`src/rtl/fp16_pkg.sv`:
```
// Shared FP16 format constants and divider FSM state encoding.
// Used by the FP16 divider; the multiplier is to be migrated onto the same constants.
package fp16_pkg;

    localparam int FP16_EXP_W  = 5;
    localparam int FP16_FRAC_W = 10;
    localparam logic [FP16_EXP_W-1:0] FP16_BIAS    = 5'd15;
    localparam logic [FP16_EXP_W-1:0] FP16_EXP_INF = 5'h1F;

    typedef enum logic [1:0] {
        IDLE,
        LOAD,
        DIV,
        NORM
    } fp16_div_state_e;

endpackage

```
`src/rtl/fp16_mant_divider.sv`:
```
// Restoring mantissa divider: one quotient bit per clock, 12 bits MSB first.
// done is high in the cycle whose closing edge shifts in the final quotient bit.
module fp16_mant_divider
    import fp16_pkg::*;
(
    input  logic                   clk,
    input  logic                   rst_n,
    input  logic                   start,
    input  logic [FP16_FRAC_W:0]   dividend,
    input  logic [FP16_FRAC_W:0]   divisor,
    output logic [FP16_FRAC_W+1:0] quot,
    output logic                   done
);

    logic [11:0] rem_q, rem_d;
    logic [10:0] dvs_q, dvs_d;
    logic [11:0] quot_q, quot_d;
    logic [3:0]  cnt_q, cnt_d;
    logic        run_q, run_d;
    logic [12:0] trial;

    always_comb begin
        trial  = {1'b0, rem_q} - {2'b00, dvs_q};
        rem_d  = rem_q;
        dvs_d  = dvs_q;
        quot_d = quot_q;
        cnt_d  = cnt_q;
        run_d  = run_q;
        if (start) begin
            rem_d  = {1'b0, dividend};
            dvs_d  = divisor;
            quot_d = '0;
            cnt_d  = 4'd11;
            run_d  = 1'b1;
        end else if (run_q) begin
            // R < 2D always holds, so a non-negative trial fits in 11 bits
            if (!trial[12]) begin
                quot_d = {quot_q[10:0], 1'b1};
                rem_d  = {trial[10:0], 1'b0};
            end else begin
                quot_d = {quot_q[10:0], 1'b0};
                rem_d  = {rem_q[10:0], 1'b0};
            end
            if (cnt_q == 4'd0) begin
                run_d = 1'b0;
            end else begin
                cnt_d = cnt_q - 4'd1;
            end
        end
    end

    always_ff @(posedge clk or negedge rst_n) begin
        if (!rst_n) begin
            cnt_q <= '0;
            run_q <= 1'b0;
        end else begin
            cnt_q <= cnt_d;
            run_q <= run_d;
        end
    end

    always_ff @(posedge clk) begin
        rem_q  <= rem_d;
        dvs_q  <= dvs_d;
        quot_q <= quot_d;
    end

    assign quot = quot_q;
    assign done = run_q && (cnt_q == 4'd0);

endmodule

```
`src/rtl/fp16_divide.sv`:
```
// Iterative FP16 divider (normals only, truncating): FSM, sign/exponent path,
// special-case flags and registered outputs around the mantissa divider.
module fp16_divide
    import fp16_pkg::*;
(
    input  logic        clk,
    input  logic        rst_n,
    input  logic [15:0] in_A,
    input  logic [15:0] in_B,
    input  logic        in_En,
    output logic [15:0] out_Out,
    output logic        out_Ready,
    output logic        out_Busy,
    output logic        out_DivZero
);

    fp16_div_state_e state_q, state_d;

    logic                  start;
    logic                  sign_q, sign_d;
    logic [FP16_EXP_W-1:0] exp_q, exp_d;
    logic                  b_zero_q, b_zero_d;
    logic                  a_zero_q, a_zero_d;
    logic [15:0]           out_q, out_d;
    logic                  dz_q, dz_d;
    logic                  ready_q, ready_d;
    logic                  busy_q, busy_d;
    logic [11:0]           quot;
    logic                  mant_done;

    assign start = (state_q == IDLE) && in_En;

    fp16_mant_divider u_mant (
        .clk      (clk),
        .rst_n    (rst_n),
        .start    (start),
        .dividend ({1'b1, in_A[FP16_FRAC_W-1:0]}),
        .divisor  ({1'b1, in_B[FP16_FRAC_W-1:0]}),
        .quot     (quot),
        .done     (mant_done)
    );

    always_comb begin
        state_d = state_q;
        unique case (state_q)
            IDLE:    if (in_En) state_d = LOAD;
            LOAD:    state_d = DIV;
            DIV:     if (mant_done) state_d = NORM;
            NORM:    state_d = IDLE;
            default: state_d = IDLE;
        endcase
    end

    always_comb begin
        sign_d   = sign_q;
        exp_d    = exp_q;
        b_zero_d = b_zero_q;
        a_zero_d = a_zero_q;
        if (start) begin
            sign_d   = in_A[15] ^ in_B[15];
            exp_d    = in_A[14:10] - in_B[14:10] + FP16_BIAS;
            b_zero_d = (in_B[14:0] == 15'h0000);
            a_zero_d = (in_A[14:10] == 5'h00);
        end
    end

    always_comb begin
        out_d   = out_q;
        dz_d    = dz_q;
        ready_d = 1'b0;
        if (state_q == NORM) begin
            ready_d = 1'b1;
            dz_d    = b_zero_q;
            // Divide-by-zero outranks a zero dividend
            if (b_zero_q) begin
                out_d = {sign_q, FP16_EXP_INF, {FP16_FRAC_W{1'b0}}};
            end else if (a_zero_q) begin
                out_d = {sign_q, 15'h0000};
            end else if (quot[11]) begin
                out_d = {sign_q, exp_q, quot[10:1]};
            end else begin
                out_d = {sign_q, exp_q - 5'd1, quot[9:0]};
            end
        end
        busy_d = (state_d != IDLE) || ready_d;
    end

    always_ff @(posedge clk or negedge rst_n) begin
        if (!rst_n) begin
            state_q <= IDLE;
            out_q   <= 16'h0000;
            dz_q    <= 1'b0;
            ready_q <= 1'b0;
            busy_q  <= 1'b0;
        end else begin
            state_q <= state_d;
            out_q   <= out_d;
            dz_q    <= dz_d;
            ready_q <= ready_d;
            busy_q  <= busy_d;
        end
    end

    always_ff @(posedge clk) begin
        sign_q   <= sign_d;
        exp_q    <= exp_d;
        b_zero_q <= b_zero_d;
        a_zero_q <= a_zero_d;
    end

    assign out_Out     = out_q;
    assign out_Ready   = ready_q;
    assign out_Busy    = busy_q;
    assign out_DivZero = dz_q;

endmodule

```
`config.mk`:
```
export PLATFORM = asap7
export DESIGN_NAME = fp16_divide
export DESIGN_NICKNAME = d
export VERILOG_FILES = /design/src/rtl/fp16_pkg.sv /design/src/rtl/fp16_mant_divider.sv /design/src/rtl/fp16_divide.sv
export SDC_FILE = /design/constraint.sdc
export NUM_CORES = 1
export LEC_CHECK = 0
export ABC_AREA = 1
export BUFFER_PORTS_ARGS = -buffer_cell BUFx2_ASAP7_75t_R
export CELL_PAD_IN_SITES_DETAIL_PLACEMENT = 1
export CELL_PAD_IN_SITES_GLOBAL_PLACEMENT = 1
export CORE_ASPECT_RATIO = 0.9
export CORE_MARGIN = 1.2
export CORE_UTILIZATION = 48
export CORNER = WC
export CTS_BUF_LIST = BUFx4_ASAP7_75t_R
export CTS_CLUSTER_SIZE = 20
export DETAILED_ROUTE_END_ITERATION = 10
export GPL_ROUTABILITY_DRIVEN = 0
export GPL_TIMING_DRIVEN = 0
export PLACE_DENSITY = 0.82
export REMOVE_ABC_BUFFERS = 1
export SLEW_MARGIN = 20
export SYNTH_ARGS = -nofsm -noshare
export SYNTH_HDL_FRONTEND = slang
export SYNTH_HIERARCHICAL = 1
export SYNTH_MINIMUM_KEEP_SIZE = 0
export SYNTH_SLANG_ARGS = --single-unit
```
`constraint.sdc`:
```
# times in ps, capacitances in fF
create_clock -name clk -period 580 [get_ports clk]
set_clock_uncertainty 15 [all_clocks]
set_input_delay 87 -clock clk [delete_from_list [all_inputs] [get_ports clk]]
set_output_delay 87 -clock clk [all_outputs]
set_load 2 [all_outputs]
```
`asap7_excerpts/config.mk`:
```
# Excerpt of asap7/config.mk
# The design's config.mk overrides what is set with ?=.
export DONT_USE_CELLS          = *x1p*_ASAP7* *xp*_ASAP7*
export DONT_USE_CELLS          += SDF* ICG*
export IO_PLACER_H             ?= M4
export IO_PLACER_V             ?= M5
export MIN_ROUTING_LAYER       ?= M2
export MIN_CLK_ROUTING_LAYER   ?= M4
export MAX_ROUTING_LAYER       ?= M7
```
`asap7_excerpts/tech.lef`:
```
# Excerpt of asap7/lef/asap7_tech_1x_201209.lef
LAYER M2
  TYPE ROUTING ;
  DIRECTION HORIZONTAL ;
  WIDTH 0.018 ;
  PITCH 0.045 0.036 ;
END M2
LAYER M3
  TYPE ROUTING ;
  DIRECTION VERTICAL ;
  PITCH 0.036 ;
  WIDTH 0.018 ;
END M3
LAYER M4
  TYPE ROUTING ;
  DIRECTION HORIZONTAL ;
  PITCH 0.048 ;
  WIDTH 0.024 ;
END M4
LAYER M5
  TYPE ROUTING ;
  DIRECTION VERTICAL ;
  PITCH 0.048 ;
  WIDTH 0.024 ;
END M5
LAYER M6
  TYPE ROUTING ;
  DIRECTION HORIZONTAL ;
  PITCH 0.064 ;
  WIDTH 0.032 ;
END M6
LAYER M7
  TYPE ROUTING ;
  DIRECTION VERTICAL ;
  PITCH 0.064 ;
  WIDTH 0.032 ;
  TYPE ROUTING ;
  DIRECTION VERTICAL ;
END M7
# Excerpt of asap7/lef/asap7sc7p5t_28_R_1x_220121a.lef
SITE asap7sc7p5t
  CLASS CORE ;
  SIZE 0.054 BY 0.270 ;
END asap7sc7p5t
```
`asap7_excerpts/setRC.tcl`:
```
# Excerpt of asap7/setRC.tcl
# kohm/um and fF/um, for estimates until the routed wires are extracted.
set_layer_rc -layer M2 -resistance 4.62311E-02 -capacitance 1.84542E-01
set_layer_rc -layer M3 -resistance 3.63251E-02 -capacitance 1.53955E-01
set_layer_rc -layer M4 -resistance 2.03083E-02 -capacitance 1.89434E-01
set_layer_rc -layer M5 -resistance 1.93005E-02 -capacitance 1.71593E-01
set_layer_rc -layer M6 -resistance 1.18619E-02 -capacitance 1.76146E-01
set_layer_rc -layer M7 -resistance 1.25311E-02 -capacitance 1.47030E-01
set_wire_rc -signal -resistance 3.23151E-02 -capacitance 1.73323E-01
set_wire_rc -clock -resistance 5.13971E-02 -capacitance 1.44549E-01
```
`asap7_excerpts/cells.lib`:
```
/* Excerpt of the cell library that the flow read, with its values unchanged. It holds, for a
   selection of cell families, the type with the most total area after synthesis (run 1). Some cells
   of the worst setup path after layout (run 1) are included. Delay tables are given for some arcs
   of that path, cut to the rows and columns near its slews and loads. Of an arc's conditions, only
   those that set its delay on the path are kept. All files have the units and conditions of the
   first. Other cells, attributes and tables are omitted. */
/* asap7/lib/NLDM/asap7sc7p5t_AO_RVT_SS_nldm_211120.lib.gz */
library (asap7sc7p5t_AO_RVT_SS_nldm_211120) {
  delay_model : table_lookup;
  capacitive_load_unit (1,ff);
  leakage_power_unit : "1pW";
  time_unit : "1ps";
  voltage_unit : "1V";
  nom_temperature : 100;
  nom_voltage : 0.63;
  operating_conditions (PVT_0P63V_100C) {
    process : 1;
    temperature : 100;
    voltage : 0.63;
  }
  cell (AO21x1_ASAP7_75t_R) {
    area : 0.08748;
    leakage_power () {
      value : 1595.57;
    }
    pin (Y) {
      direction : output;
      function : "(A1 * A2) + (B)";
    }
    pin (A1) {
      direction : input;
      capacitance : 0.514506;
      rise_capacitance : 0.514506;
      fall_capacitance : 0.50706;
    }
    pin (A2) {
      direction : input;
      capacitance : 0.528252;
      rise_capacitance : 0.528014;
      fall_capacitance : 0.528252;
    }
    pin (B) {
      direction : input;
      capacitance : 0.529141;
      rise_capacitance : 0.525341;
      fall_capacitance : 0.529141;
    }
  }
}
/* asap7/lib/NLDM/asap7sc7p5t_INVBUF_RVT_SS_nldm_220122.lib.gz */
library (asap7sc7p5t_INVBUF_RVT_SS_nldm_211120) {
  lu_table_template (delay_template_7x7_x1) {
    variable_1 : input_net_transition;
    variable_2 : total_output_net_capacitance;
  }
  cell (INVx1_ASAP7_75t_R) {
    area : 0.04374;
    pin (Y) {
      direction : output;
      function : "!A";
      timing () {
        related_pin : "A";
        timing_sense : negative_unate;
        timing_type : combinational;
        cell_fall (delay_template_7x7_x1) {
          index_1 ("40, 80, 160, 320");
          index_2 ("0.72, 1.44, 2.88");
          values ( \
            "17.9629, 23.5335, 31.9242", \
            "24.2246, 32.2549, 44.0278", \
            "32.7812, 43.8698, 60.0924", \
            "43.8774, 59.4999, 82.2933" \
          );
        }
      }
    }
    pin (A) {
      direction : input;
      capacitance : 0.578766;
      rise_capacitance : 0.578766;
      fall_capacitance : 0.578112;
    }
  }
}
/* asap7/lib/NLDM/asap7sc7p5t_OA_RVT_SS_nldm_211120.lib.gz */
library (asap7sc7p5t_OA_RVT_SS_nldm_211120) {
  lu_table_template (delay_template_7x7_x1) {
    variable_1 : input_net_transition;
    variable_2 : total_output_net_capacitance;
  }
  cell (OAI21x1_ASAP7_75t_R) {
    area : 0.11664;
    pin (Y) {
      direction : output;
      function : "(!A1 * !A2) + (!B)";
      timing () {
        related_pin : "A2";
        timing_sense : negative_unate;
        timing_type : combinational;
        cell_rise (delay_template_7x7_x1) {
          index_1 ("20, 40, 80");
          index_2 ("0.72, 1.44, 2.88, 5.76");
          values ( \
            "18.913, 23.5581, 32.7193, 51.0865", \
            "23.016, 28.2691, 37.8724, 56.1437", \
            "28.5238, 35.1494, 46.5346, 66.335" \
          );
        }
      }
    }
    pin (A1) {
      direction : input;
      capacitance : 1.02824;
      rise_capacitance : 1.02824;
      fall_capacitance : 1.01848;
    }
    pin (A2) {
      direction : input;
      capacitance : 0.874367;
      rise_capacitance : 0.874367;
      fall_capacitance : 0.872499;
    }
    pin (B) {
      direction : input;
      capacitance : 1.16756;
      rise_capacitance : 1.16664;
      fall_capacitance : 1.16756;
    }
  }
}
/* asap7/lib/NLDM/asap7sc7p5t_SEQ_RVT_SS_nldm_220123.lib */
library (asap7sc7p5t_SEQ_RVT_SS_nldm_220123) {
  lu_table_template (delay_template_7x7) {
    variable_1 : input_net_transition;
    variable_2 : total_output_net_capacitance;
  }
  cell (DFFHQNx1_ASAP7_75t_R) {
    area : 0.2916;
    leakage_power () {
      value : 3148.24;
    }
    pin (QN) {
      direction : output;
      function : "IQN";
      timing () {
        related_pin : "CLK";
        timing_sense : non_unate;
        timing_type : rising_edge;
        cell_fall (delay_template_7x7) {
          index_1 ("20, 40");
          index_2 ("1.44, 2.88, 5.76");
          values ( \
            "82.6789, 95.7604, 114.813", \
            "89.5065, 102.591, 121.647" \
          );
        }
      }
    }
    pin (CLK) {
      direction : input;
      capacitance : 0.446638;
      rise_capacitance : 0.446567;
      fall_capacitance : 0.446638;
    }
    pin (D) {
      direction : input;
      capacitance : 0.524726;
      rise_capacitance : 0.524726;
      fall_capacitance : 0.518657;
    }
    ff (IQN,IQNN) {
      clocked_on : "CLK";
      next_state : "!D";
    }
  }
}
/* asap7/lib/NLDM/asap7sc7p5t_SIMPLE_RVT_SS_nldm_211120.lib.gz */
library (asap7sc7p5t_SIMPLE_RVT_SS_nldm_211120) {
  lu_table_template (delay_template_7x7_x1) {
    variable_1 : input_net_transition;
    variable_2 : total_output_net_capacitance;
  }
  cell (FAx1_ASAP7_75t_R) {
    area : 0.20412;
    pin (CON) {
      direction : output;
      function : "(!A * !B) + (!A * !CI) + (!B * !CI)";
      timing () {
        related_pin : "B";
        timing_sense : negative_unate;
        timing_type : combinational;
        when : "(!A * CI)";
        cell_rise (delay_template_7x7_x1) {
          index_1 ("20, 40, 80");
          index_2 ("0.72, 1.44, 2.88");
          values ( \
            "35.271, 44.8425, 63.7825", \
            "41.2688, 50.8346, 69.5097", \
            "52.4796, 63.4268, 82.0602" \
          );
        }
      }
    }
    pin (SN) {
      direction : output;
      function : "(A * B * !CI) + (A * !B * CI) + (!A * B * CI) + (!A * !B * !CI)";
    }
    pin (A) {
      direction : input;
      capacitance : 1.68142;
      rise_capacitance : 1.68142;
      fall_capacitance : 1.67812;
    }
    pin (B) {
      direction : input;
      capacitance : 1.83977;
      rise_capacitance : 1.83875;
      fall_capacitance : 1.83977;
    }
    pin (CI) {
      direction : input;
      capacitance : 1.3961;
      rise_capacitance : 1.3915;
      fall_capacitance : 1.3961;
    }
  }
  cell (NAND2x1_ASAP7_75t_R) {
    area : 0.08748;
    pin (Y) {
      direction : output;
      function : "(!A) + (!B)";
      timing () {
        related_pin : "B";
        timing_sense : negative_unate;
        timing_type : combinational;
        cell_rise (delay_template_7x7_x1) {
          index_1 ("20, 40");
          index_2 ("0.72, 1.44");
          values ( \
            "17.548, 22.3197", \
            "23.1055, 29.3877" \
          );
        }
      }
    }
    pin (A) {
      direction : input;
      capacitance : 0.924899;
      rise_capacitance : 0.924899;
      fall_capacitance : 0.89242;
    }
    pin (B) {
      direction : input;
      capacitance : 0.924444;
      rise_capacitance : 0.924352;
      fall_capacitance : 0.924444;
    }
  }
  cell (NOR2x1_ASAP7_75t_R) {
    area : 0.08748;
    leakage_power () {
      value : 1352.53;
    }
    pin (Y) {
      direction : output;
      function : "(!A * !B)";
    }
    pin (A) {
      direction : input;
      capacitance : 0.940205;
      rise_capacitance : 0.913092;
      fall_capacitance : 0.940205;
    }
    pin (B) {
      direction : input;
      capacitance : 0.955654;
      rise_capacitance : 0.955654;
      fall_capacitance : 0.953931;
    }
  }
}
```
# The excerpt's cells in the synthesized netlist (run 1)
[synth_cell_usage]
columns = ["cell", "count", "area_um2"]
rows = [
  ["DFFHQNx1", 43, 12.539],
  ["NOR2x1", 47, 4.112],
  ["AO21x1", 44, 3.849],
  ["INVx1", 80, 3.499],
  ["NAND2x1", 40, 3.499],
  ["OAI21x1", 30, 3.499],
  ["FAx1", 2, 0.408],
  ["other types (27)", 177, 27.454],
  ["all cells", 463, 58.859],
]

# Slew, load and delay along the final worst setup path (run 1)
# Extracted parasitics: loads include the wires, and delays are computed at the effective capacitance, not at the whole load.
[layout_launch]
path_type = "reg2reg"
launch_clk_at_ps = 90.8
[layout_arcs]
columns = ["cell", "arc", "edge_in_out", "wire_delay_in_ps", "in_slew_ps", "fanout", "load_cap_fF", "arc_delay_ps"]
rows = [
  ["DFFHQNx1", "CLK -> QN", "rise -> fall", 0.0, 32.2, 3, 2.14, 93.1],
  ["NAND2x1", "A -> Y", "fall -> rise", 0.1, 48.2, 2, 1.84, 37.6],
  ["INVx1", "A -> Y", "rise -> fall", 0.1, 43.2, 1, 1.92, 27.0],
  ["FAx1", "B -> CON", "fall -> rise", 0.1, 29.8, 3, 2.68, 63.9],
  ["INVx1", "A -> Y", "rise -> fall", 0.2, 109.9, 1, 1.07, 31.8],
  ["NOR2x1", "A -> Y", "fall -> rise", 0.1, 34.8, 1, 1.11, 24.1],
  ["OAI21x1", "A2 -> Y", "rise -> fall", 0.1, 32.0, 1, 1.08, 19.1],
  ["OAI21x1", "A2 -> Y", "fall -> rise", 0.1, 27.8, 2, 2.24, 30.4],
  ["AOI21x1", "A2 -> Y", "rise -> fall", 0.3, 44.6, 5, 5.06, 40.2],
  ["BUFx3", "A -> Y", "fall -> fall", 0.4, 58.5, 6, 6.15, 51.7],
  ["BUFx4f", "A -> Y", "fall -> fall", 0.8, 29.7, 6, 6.71, 40.2],
  ["NAND2x1", "B -> Y", "fall -> rise", 1.2, 25.3, 1, 1.26, 22.9],
  ["OAI21x1", "B -> Y", "rise -> fall", 0.1, 35.2, 1, 0.56, 19.1],
  ["AO21x1", "A1 -> Y", "fall -> fall", 0.0, 19.3, 1, 0.67, 33.4],
]
[layout_capture]
arrival_time_ps = 629.3
required_time_ps = 652.6
slack_ps = 23.4

==> out/metrics.cfg, run 1 <==
[cells_and_area]
seq_area_um2=22.39
layout.nets=577
fillers=884
area_growth_pct=13.43
finish.utilization_pct=56.05
multi_input_area_um2=30.18
final_cells=621
diodes=0
layout-drive-gt1-share_pct=25.50

[flow_run]
cap_violations=0

[placed_design]
dp_cells=603
portBuffers=53
dp_hpwl_um=865.5

[synth]
synth_xor_area_share_pct=6.886
synthSimpleGateAreaFrac_pct=17.96
synth_compound_area_share_pct=24.85
yosys_warnings=33
seq_area_frac_synth_pct=38.05
synthCells=463
syn-cell-area_um2=58.86
synth_ff_type=DFFHQNx1
ys_types=34
async_flop_share_pct=37.68
synth_area_per_cell_um2=0.1271
ys_ff_latch=69
synth_fa_ha_area_share_pct=1.585
synth_comb_area_leader=compound AO/OA/AOI/OAI gates

[setup_path]
path_class=reg -> reg
crit_family=buffers and inverters
required_ps=653
path_cells=NAND2x1 > INVx1 > FAx1 > INVx1 > NOR2x1 > OAI21x1 > OAI21x1 > AOI21x1 > BUFx3 > BUFx4f > NAND2x1 > OAI21x1 > AO21x1
endpoint_kind=flop
startpoint_type=flop
arrival_ps=629
crit_fanout=6
worst_path_max_delay_cell=DFFHQNx1
crit_buf_inv=4
max_stage_delay_ps=93
path_common_cell=OAI21x1

[clocking]
cts_tree=done
post-cts-setup-buffers=0
h-tree-depth=3
cts_sinks=69
clockBufferDepth=2
clkLatencyLatePin_ps=92
cts_made_buffers=9
cts_hold_buf=0
post_cts_resized=0
cts.clk_slew.worst_paths_ps=36
cts-root-buf=BUFx4

[sta]
fin_setup_tns_ps=0
setup_viol=0
relSlewSlack_pct=37.96
maxSlewViolCount=0
holdWs_ps=6.943
hold_viol=0
worst_pin_slew_ps=198.5
fmax_mhz=1796
fin_crit_sh_pct=95.97
period_needed_ps=556.6

[power]
finalPower_uw=771.6
p_per_area_mw_per_mm2=11560
p_leak_uw=0.6693
ir_worst_vdd_mv=3.116

[min_path]
hp-class=in -> async

[floorplanning]
rows=38
fp.dieArea_um2=181.6
die_w_um=14.07
io-pin-count=54
core_area_um2=119.1
initial_core_util_pct=49.41
fp.dieH_um=12.91

[route]
ant_nets=0
dr.pass1.iters=4
vias=3937
drt_wl_total_um=1080
wl_per_cell_um=1.739
drtIter0Drc=38
vias_per_cell=6.340
drc_errors=0

[global_routing]
grt_pass1_wl_um=1782
grt_pass1_vias=3962
grtUsageTotal_pct=7.609
grt_overflow=0
grt_max_degree=27

[run_status]
status=completed

==> path summary, 6_finish.rpt <==
check,startpoint,to,slack [ps],cells past startpoint
max,u_mant/rem_q[0]$_SDFFCE_PN0P_,u_mant/rem_q[3]$_DFFE_PP_,23,13
min,rst_n,out_Out[4]$_DFFE_PN0P_,7,1
max reg2reg,u_mant/rem_q[0]$_SDFFCE_PN0P_,u_mant/rem_q[3]$_DFFE_PP_,23,13
min reg2reg,out_Out[10]$_DFFE_PN0P_,out_Out[10]$_DFFE_PN0P_,69,1
max in group asynchronous,rst_n,out_Out[8]$_DFFE_PN0P_,501,1
min in group clk,in_A[8],u_mant/rem_q[8]$_DFFE_PP_,8,3
==> state kept, by name (all words and copies together), names as in the netlist <==
signal and count:
state_q 2, u_mant/dvs_q 11, a_zero_q 1, out_DivZero 1, sign_q 1, out_Out 16
out_Busy 1, u_mant/rem_q 12, out_Ready 1, b_zero_q 1, u_mant/run_q 1, exp_q 5
u_mant/quot 12, u_mant/cnt_q 4
==> layout by cell type, fill, tap and decap left out, types with 2 or more instances in the layout <==
cell	netlist	layout
BUFx6f	2	3
AND2x2	20	20
XNOR2x2	6	6
INVx1	80	81
AND3x1	3	3
XOR2x1	2	2
INVx3	1	2
OA21x2	3	3
AOI22x1	9	9
DFFHQNx1	43	43
AO22x1	20	20
XOR2x2	16	16
OR4x1	2	2
AO32x1	11	11
NOR2x1	47	47
MAJx2	4	4
NAND2x1	40	40
INVx4	1	3
INVx2	1	2
BUFx2	18	55
BUFx4f	0	8
AO21x1	44	44
BUFx3	7	2
DFFASRHQNx1	26	26
OR2x2	2	2
BUFx4	0	11
AOI21x1	15	15
FAx1	2	2
OAI21x1	30	30
TIEHIx1	2	28
==> cells in the mapped netlist, types with 4 or more instances <==
cell type	number	share of area, %
AND2x2	20	3.0
NAND2x1	40	5.9
AO21x1	44	6.5
INVx1	80	5.9
XNOR2x2	6	1.6
DFFHQNx1	43	21
MAJx2	4	0.89
DFFASRHQNx1	26	17
BUFx2	18	2.2
OAI21x1	30	5.9
AO22x1	20	4.5
AOI22x1	9	2.2
AO32x1	11	2.2
AOI21x1	15	3.0
BUFx3	7	1.0
NOR2x1	47	7.0
XOR2x2	16	4.4
==> metal layers <==
metal  track usage (%)  wire length [um]  share of wire, %
M2               16.52               445                41
M3               15.35               536                50
M4               2.437                60               5.6
M5               2.950                38               3.5
M6                   0                 0                 0
M7                   0                 0                 0
==> cell families after synthesis <==
group	Yosys count
and+or+nand+nor	118
other	2
DFF	69
AOI/OAI and AO/OA	132
buffers and inverters	111
xor gates and xnor gates	25
adders and majority gates	6
==> power by group <==
group          internal, uW  switching, uW  leakage (uW)
clock network          29.1           39.4        0.0231
registers               200           41.7         0.186
logic                   216            245         0.460
total                   445            326         0.669
==> area by class of cell <==
class                           count  share of cell area [%]
Tap cell                           76                   3.320
Clock buffer                       11                   1.682
Clock inverter                      5                  0.5241
Multi-Input combinational cell    281                   45.21
Tie cell                           28                   1.834
Sequential cell                    69                   33.54
Inverter                           83                   5.569
Timing Repair Buffer               68                   8.321
==> stage by stage <==
| stage | setup slack (ps) | instance area [um^2] |
|---|---|---|
| 6_report | 23.35 | 66.76 |
| 5_1_grt | -0.07483 | 66.76 |
| 4_1_cts | 14.23 | 66.62 |
| 3_5_place_dp | 20.69 | 65.14 |
| 3_3_place_gp | -334.9 | 63.60 |
| 2_1_floorplan | -158.9 | 57.52 |
(Power assumes the default switching activity.)
==> run 2, diff against run 1 <==
- RECOVER_POWER: default -> 100
==> run 2 against run 1 <==
Via count increased by 0.23%. Routed wire length about the same. Hold slack got worse by 0.48 ps. Critical path depth unchanged. Clock-buffer cell count unchanged. Sequential share of layout area increased by 0.27 points. Core utilization decreased by 0.45 points. Combinational power decreased by 1%. Non-clock buffer count unchanged. Flip-flop and latch count unchanged. Fmax increased by 0.45%. Die area unchanged. Largest power group unchanged.
==> out/metrics.cfg, run 2 (synthesis gave the netlist of run 1 again) <==
[floorplanning]
core_area_um2=119.1
io-pin-count=54
die_w_um=14.07
fp.dieH_um=12.91
initial_core_util_pct=49.41
fp.dieArea_um2=181.6
rows=38

[sta]
fmax_mhz=1805
maxSlewViolCount=0
worst_pin_slew_ps=198.1
period_needed_ps=554.2
setup_viol=0
relSlewSlack_pct=38.11
fin_crit_sh_pct=95.55
rsz0062_at_grt=false
hold_viol=0

[flow_run]
cap_violations=0

[global_routing]
grt_pass1_vias=3962
grtUsageTotal_pct=7.609
grt_overflow=0
grt_pass1_wl_um=1782
grt_max_degree=27

[setup_path]
max_stage_delay_ps=93
worstRegToRegCells=13
required_ps=653
startpoint_type=flop
reg2reg_to=u_mant/rem_q[3]$_DFFE_PP_
arrival_ps=627
path_common_cell=OAI21x1
worst_path_max_delay_cell=DFFHQNx1
path_class=reg -> reg
crit_fanout=6
endpoint_kind=flop
rrSetupSlack_ps=26
worstReg2RegStart=u_mant/rem_q[0]$_SDFFCE_PN0P_
path_cells=NAND2x1 > INVx1 > FAx1 > INVx1 > NOR2x1 > OAI21x1 > OAI21x1 > AOI21x1 > BUFx3 > BUFx4f > NAND2x1 > OAI21x1 > AO21x1

[cells_and_area]
layout.nets=577
mostFrequentLayoutCell=INVx1
largest_reg_flops=16
final_cells=621
seq_area_um2=22.39
layout-drive-gt1-share_pct=25.14
diodes=0
area_growth_pct=12.51
layout_common_cells=82 x INVx1, 64 x BUFx2, 48 x NOR2x1
final_cell_area_um2=66.22
fillers=886
multi_input_area_um2=30.12

[route]
vias_per_cell=6.354
vias=3946
route.m3.wl_um=539
drt_wl_total_um=1081
dr.pass1.iters=4
drc_errors=0
wl_m2_um=445
route.m4.wl_um=57
ant_nets=0
wl_per_cell_um=1.741
drtIter0Drc=46

[power]
finalPower_uw=765.3
p_leak_uw=0.6503
p_per_area_mw_per_mm2=11560
ir_worst_vdd_mv=3.102

[placed_design]
placed_area_um2=65.14
dp_cells=603
dp_hpwl_um=865.5
portBuffers=53

[clocking]
cts_sinks=69
cts_hold_buf=0
clockBufferDepth=2
clkLatencyLatePin_ps=92
post_cts_resized=0
cts_tree=done
cts_made_buffers=9
cts-root-buf=BUFx4
h-tree-depth=3
cts.clk_slew.worst_paths_ps=33

[min_path]
hp-class=in -> async

[run_status]
status=completed

## run 2: cell types whose count changed in the layout (fill, tap and decap cells not counted)
cell and delta:
BUFx2 +9, BUFx4f -7, BUFx6f -2, INVx1 +1
INVx3 -1, NOR2x1 +1, NOR2x2 -1
## run 2: repair_timing
action,4_1_cts,5_1_grt
setup endpoints to repair,0,3
setup buffers,0,2
endpoints found under the hold margin,0,0
## run 2: where the power goes
group | leakage (uW) | switching [uW] | internal, uW
combinational | 0.441 | 244 | 211
clock | 0.0231 | 39.4 | 29.1
sequential | 0.186 | 41.1 | 200
total | 0.650 | 324 | 440
## run 2: layout make-up
class	count	share of cell area (%)
Sequential cell	69	33.82
Tie cell	28	1.849
Tap cell	76	3.347
Multi-Input combinational cell	281	45.49
Timing Repair Buffer	68	7.706
Inverter	83	5.570
Clock buffer	11	1.695
Clock inverter	5	0.5284
## run 2: worst max path at each step
stage | slack [ps] | end | cells past startpoint | start
2_1_floorplan | -159 | u_mant/rem_q[1]$_DFFE_PP_ | 5 | state_q[1]$_DFF_PN0_
3_3_place_gp | -335 | u_mant/rem_q[10]$_DFFE_PP_ | 6 | state_q[1]$_DFF_PN0_
3_5_place_dp | 21 | u_mant/rem_q[3]$_DFFE_PP_ | 14 | u_mant/dvs_q[0]$_DFFE_PP_
4_1_cts | 14 | u_mant/rem_q[3]$_DFFE_PP_ | 14 | u_mant/dvs_q[0]$_DFFE_PP_
5_1_grt | 3 | u_mant/rem_q[3]$_DFFE_PP_ | 13 | u_mant/rem_q[0]$_SDFFCE_PN0P_
6_report | 26 | u_mant/rem_q[3]$_DFFE_PP_ | 13 | u_mant/rem_q[0]$_SDFFCE_PN0P_
## run 2: through the flow
| step | TNS [ps] | setup slack [ps] | utilization (%) | hold WS [ps] |
|---|---|---|---|---|
| 2_1_floorplan | -3534 | -158.9 | - | 43.75 |
| 6_report | 0 | 25.84 | 55.59 | 6.467 |
| 5_1_grt | 0 | 3.047 | 55.59 | 2.856 |
| 3_3_place_gp | -8585 | -334.9 | 53.39 | 68.79 |
| 3_5_place_dp | 0 | 20.69 | 54.69 | 69.45 |
| 4_1_cts | 0 | 14.23 | 55.92 | 4.295 |
## run 2: routing by layer
metal / vias to the layer above / global-route usage [%] / share of wire [%]
M6: 0 / 0 / 0
M4: 38 / 2.437 / 5.3
M1: 1594 / - / -
M3: 122 / 15.35 / 50
M5: 0 / 2.950 / 3.5
M7: - / 0 / 0
M2: 2192 / 16.52 / 41
## run 2: critical path, delay by kind of cell (launching register included)
family          cells  cell delay (ps)
buf+inv             4              150
simple gates        3               85
fa+ha+maj           1               64
compound gates      5              140
flops               1               93
==> run 3, diff against run 2 <==
==> constraint.sdc (replaced) <==
# times in ps, capacitances in fF
create_clock -name clk -period 580 [get_ports clk]
set_clock_uncertainty 15 [all_clocks]
set_input_delay 29 -clock clk [delete_from_list [all_inputs] [get_ports clk]]
set_output_delay 29 -clock clk [all_outputs]
set_load 2 [all_outputs]
==> run 3 against run 2 <==
Routed wire length rose by 6.6%. Global-route usage rose by 0.37 points. Fmax fell by 0.11%.
==> out/metrics.cfg, run 3 (synthesis gave the netlist of run 1 again) <==
[run_status]
status=completed

[placed_design]
placed_area_um2=65.14
dp_cells=603
portBuffers=53
dp_hpwl_um=865.5

[sta]
worst_pin_slew_ps=197.5
hold_viol=0
maxSlewViolCount=0
fmax_mhz=1803
holdWs_ps=5.414
fin_crit_sh_pct=95.65
relSlewSlack_pct=38.27
period_needed_ps=554.8
rsz0062_at_grt=false
setup_viol=0

[min_path]
min_path_cells=4
hold_start=in_A[9]
hp-class=in -> reg
holdPathEnd=u_mant/rem_q[9]$_DFFE_PP_

[floorplanning]
io-pin-count=54
initial_core_util_pct=49.41
fp.dieH_um=12.91
core_area_um2=119.1
die_w_um=14.07
fp.dieArea_um2=181.6
rows=38

[route]
drc_errors=0
drtIter0Drc=43
vias=4217
ant_nets=0
wl_per_cell_um=1.699
vias_per_cell=6.220
dr.pass1.iters=4
drt_wl_total_um=1152

[cells_and_area]
multi_input_area_um2=30.12
layout.nets=634
seq_area_um2=22.39
layout-drive-gt1-share_pct=32.23
area_growth_pct=19.57
fillers=922
largest_reg_flops=16
final_cells=678
mostFrequentLayoutCell=BUFx2
diodes=0
final_cell_area_um2=70.38
layout_common_cells=121 x BUFx2, 82 x INVx1, 48 x NOR2x1

[setup_path]
startpoint_type=flop
worstRegToRegCells=13
required_ps=652
worstReg2RegStart=u_mant/rem_q[0]$_SDFFCE_PN0P_
path_class=reg -> reg
crit_fanout=6
arrival_ps=627
reg2reg_to=u_mant/rem_q[3]$_DFFE_PP_
endpoint_kind=flop
rrSetupSlack_ps=25

[power]
p_per_area_mw_per_mm2=10960
p_leak_uw=0.7061
ir_worst_vdd_mv=3.133

[clocking]
cts_tree=done
cts.clk_slew.worst_paths_ps=33
clkLatencyLatePin_ps=92
clockBufferDepth=2
cts-root-buf=BUFx4
h-tree-depth=3
cts_sinks=69
post_cts_resized=0
cts_made_buffers=9

[flow_run]
cap_violations=0

[global_routing]
grt_pass1_vias=4131
grtUsageTotal_pct=7.981
grt_max_degree=27
grt_overflow=0
grt_pass1_wl_um=1876

## run 3: per-layer routing
| layer | vias to the layer above | global-route usage (%) | wire (um) | share of wire (%) |
|---|---|---|---|---|
| M5 | 0 | 2.720 | 32 | 2.8 |
| M6 | 0 | 0 | 0 | 0 |
| M3 | 152 | 16.47 | 600 | 52 |
| M7 | - | 0 | 0 | 0 |
| M4 | 38 | 2.547 | 66 | 5.7 |
| M1 | 1709 | - | - | - |
| M2 | 2318 | 17.23 | 452 | 39 |
## run 3: area by class of cell
class | instances | area share (%)
tie cells | 28 | 1.740
inverters | 83 | 5.241
flip-flops and latches | 69 | 31.82
clock buffers | 11 | 1.595
clock inverters | 5 | 0.4972
multi-input cells | 281 | 42.80
repair buffers | 125 | 13.16
well taps | 76 | 3.149
## run 3: per-stage QoR
step                setup WS [ps]  total power (uW)  util, %  setup TNS, ps
floorplan                  -158.9             630.7        -          -3534
global placement           -334.9             687.5    53.39          -8585
detailed placement          20.69             707.7    54.69              0
CTS                         14.23             779.4    58.92              0
global route                1.755             807.8    59.08              0
finish                      25.23             771.4    59.08              0
## run 3: where the power goes
group | leakage [uW] | internal, uW | switching, uW
clock network | 0.0231 | 29.1 | 39.4
registers | 0.186 | 200 | 41.5
logic | 0.497 | 215 | 246
## run 3: critical path, stage by stage (launching register included)
cell,delay (ps)
DFFHQNx1,93
NAND2x1,38
INVx1,27
FAx1,64
INVx1,32
NOR2x1,24
OAI21x1,19
OAI21x1,31
AOI21x1,38
BUFx3,51
BUFx4f,40
NAND2x1,23
OAI21x1,19
AO21x1,33
## run 3: worst max-delay path by stage
stage	from	to
final	u_mant/rem_q[0]$_SDFFCE_PN0P_	u_mant/rem_q[3]$_DFFE_PP_
after floorplan	state_q[1]$_DFF_PN0_	u_mant/rem_q[1]$_DFFE_PP_
after global placement	state_q[1]$_DFF_PN0_	u_mant/rem_q[10]$_DFFE_PP_
after CTS	u_mant/dvs_q[0]$_DFFE_PP_	u_mant/rem_q[3]$_DFFE_PP_
after global routing	u_mant/rem_q[0]$_SDFFCE_PN0P_	u_mant/rem_q[3]$_DFFE_PP_
after detailed placement	u_mant/dvs_q[0]$_DFFE_PP_	u_mant/rem_q[3]$_DFFE_PP_
## run 3: what timing repair did
action | CTS | global route
hold endpoints to repair | 53 | 8
setup buffers | 0 | 2
hold buffers | 49 | 8
setup endpoints to repair | 0 | 3
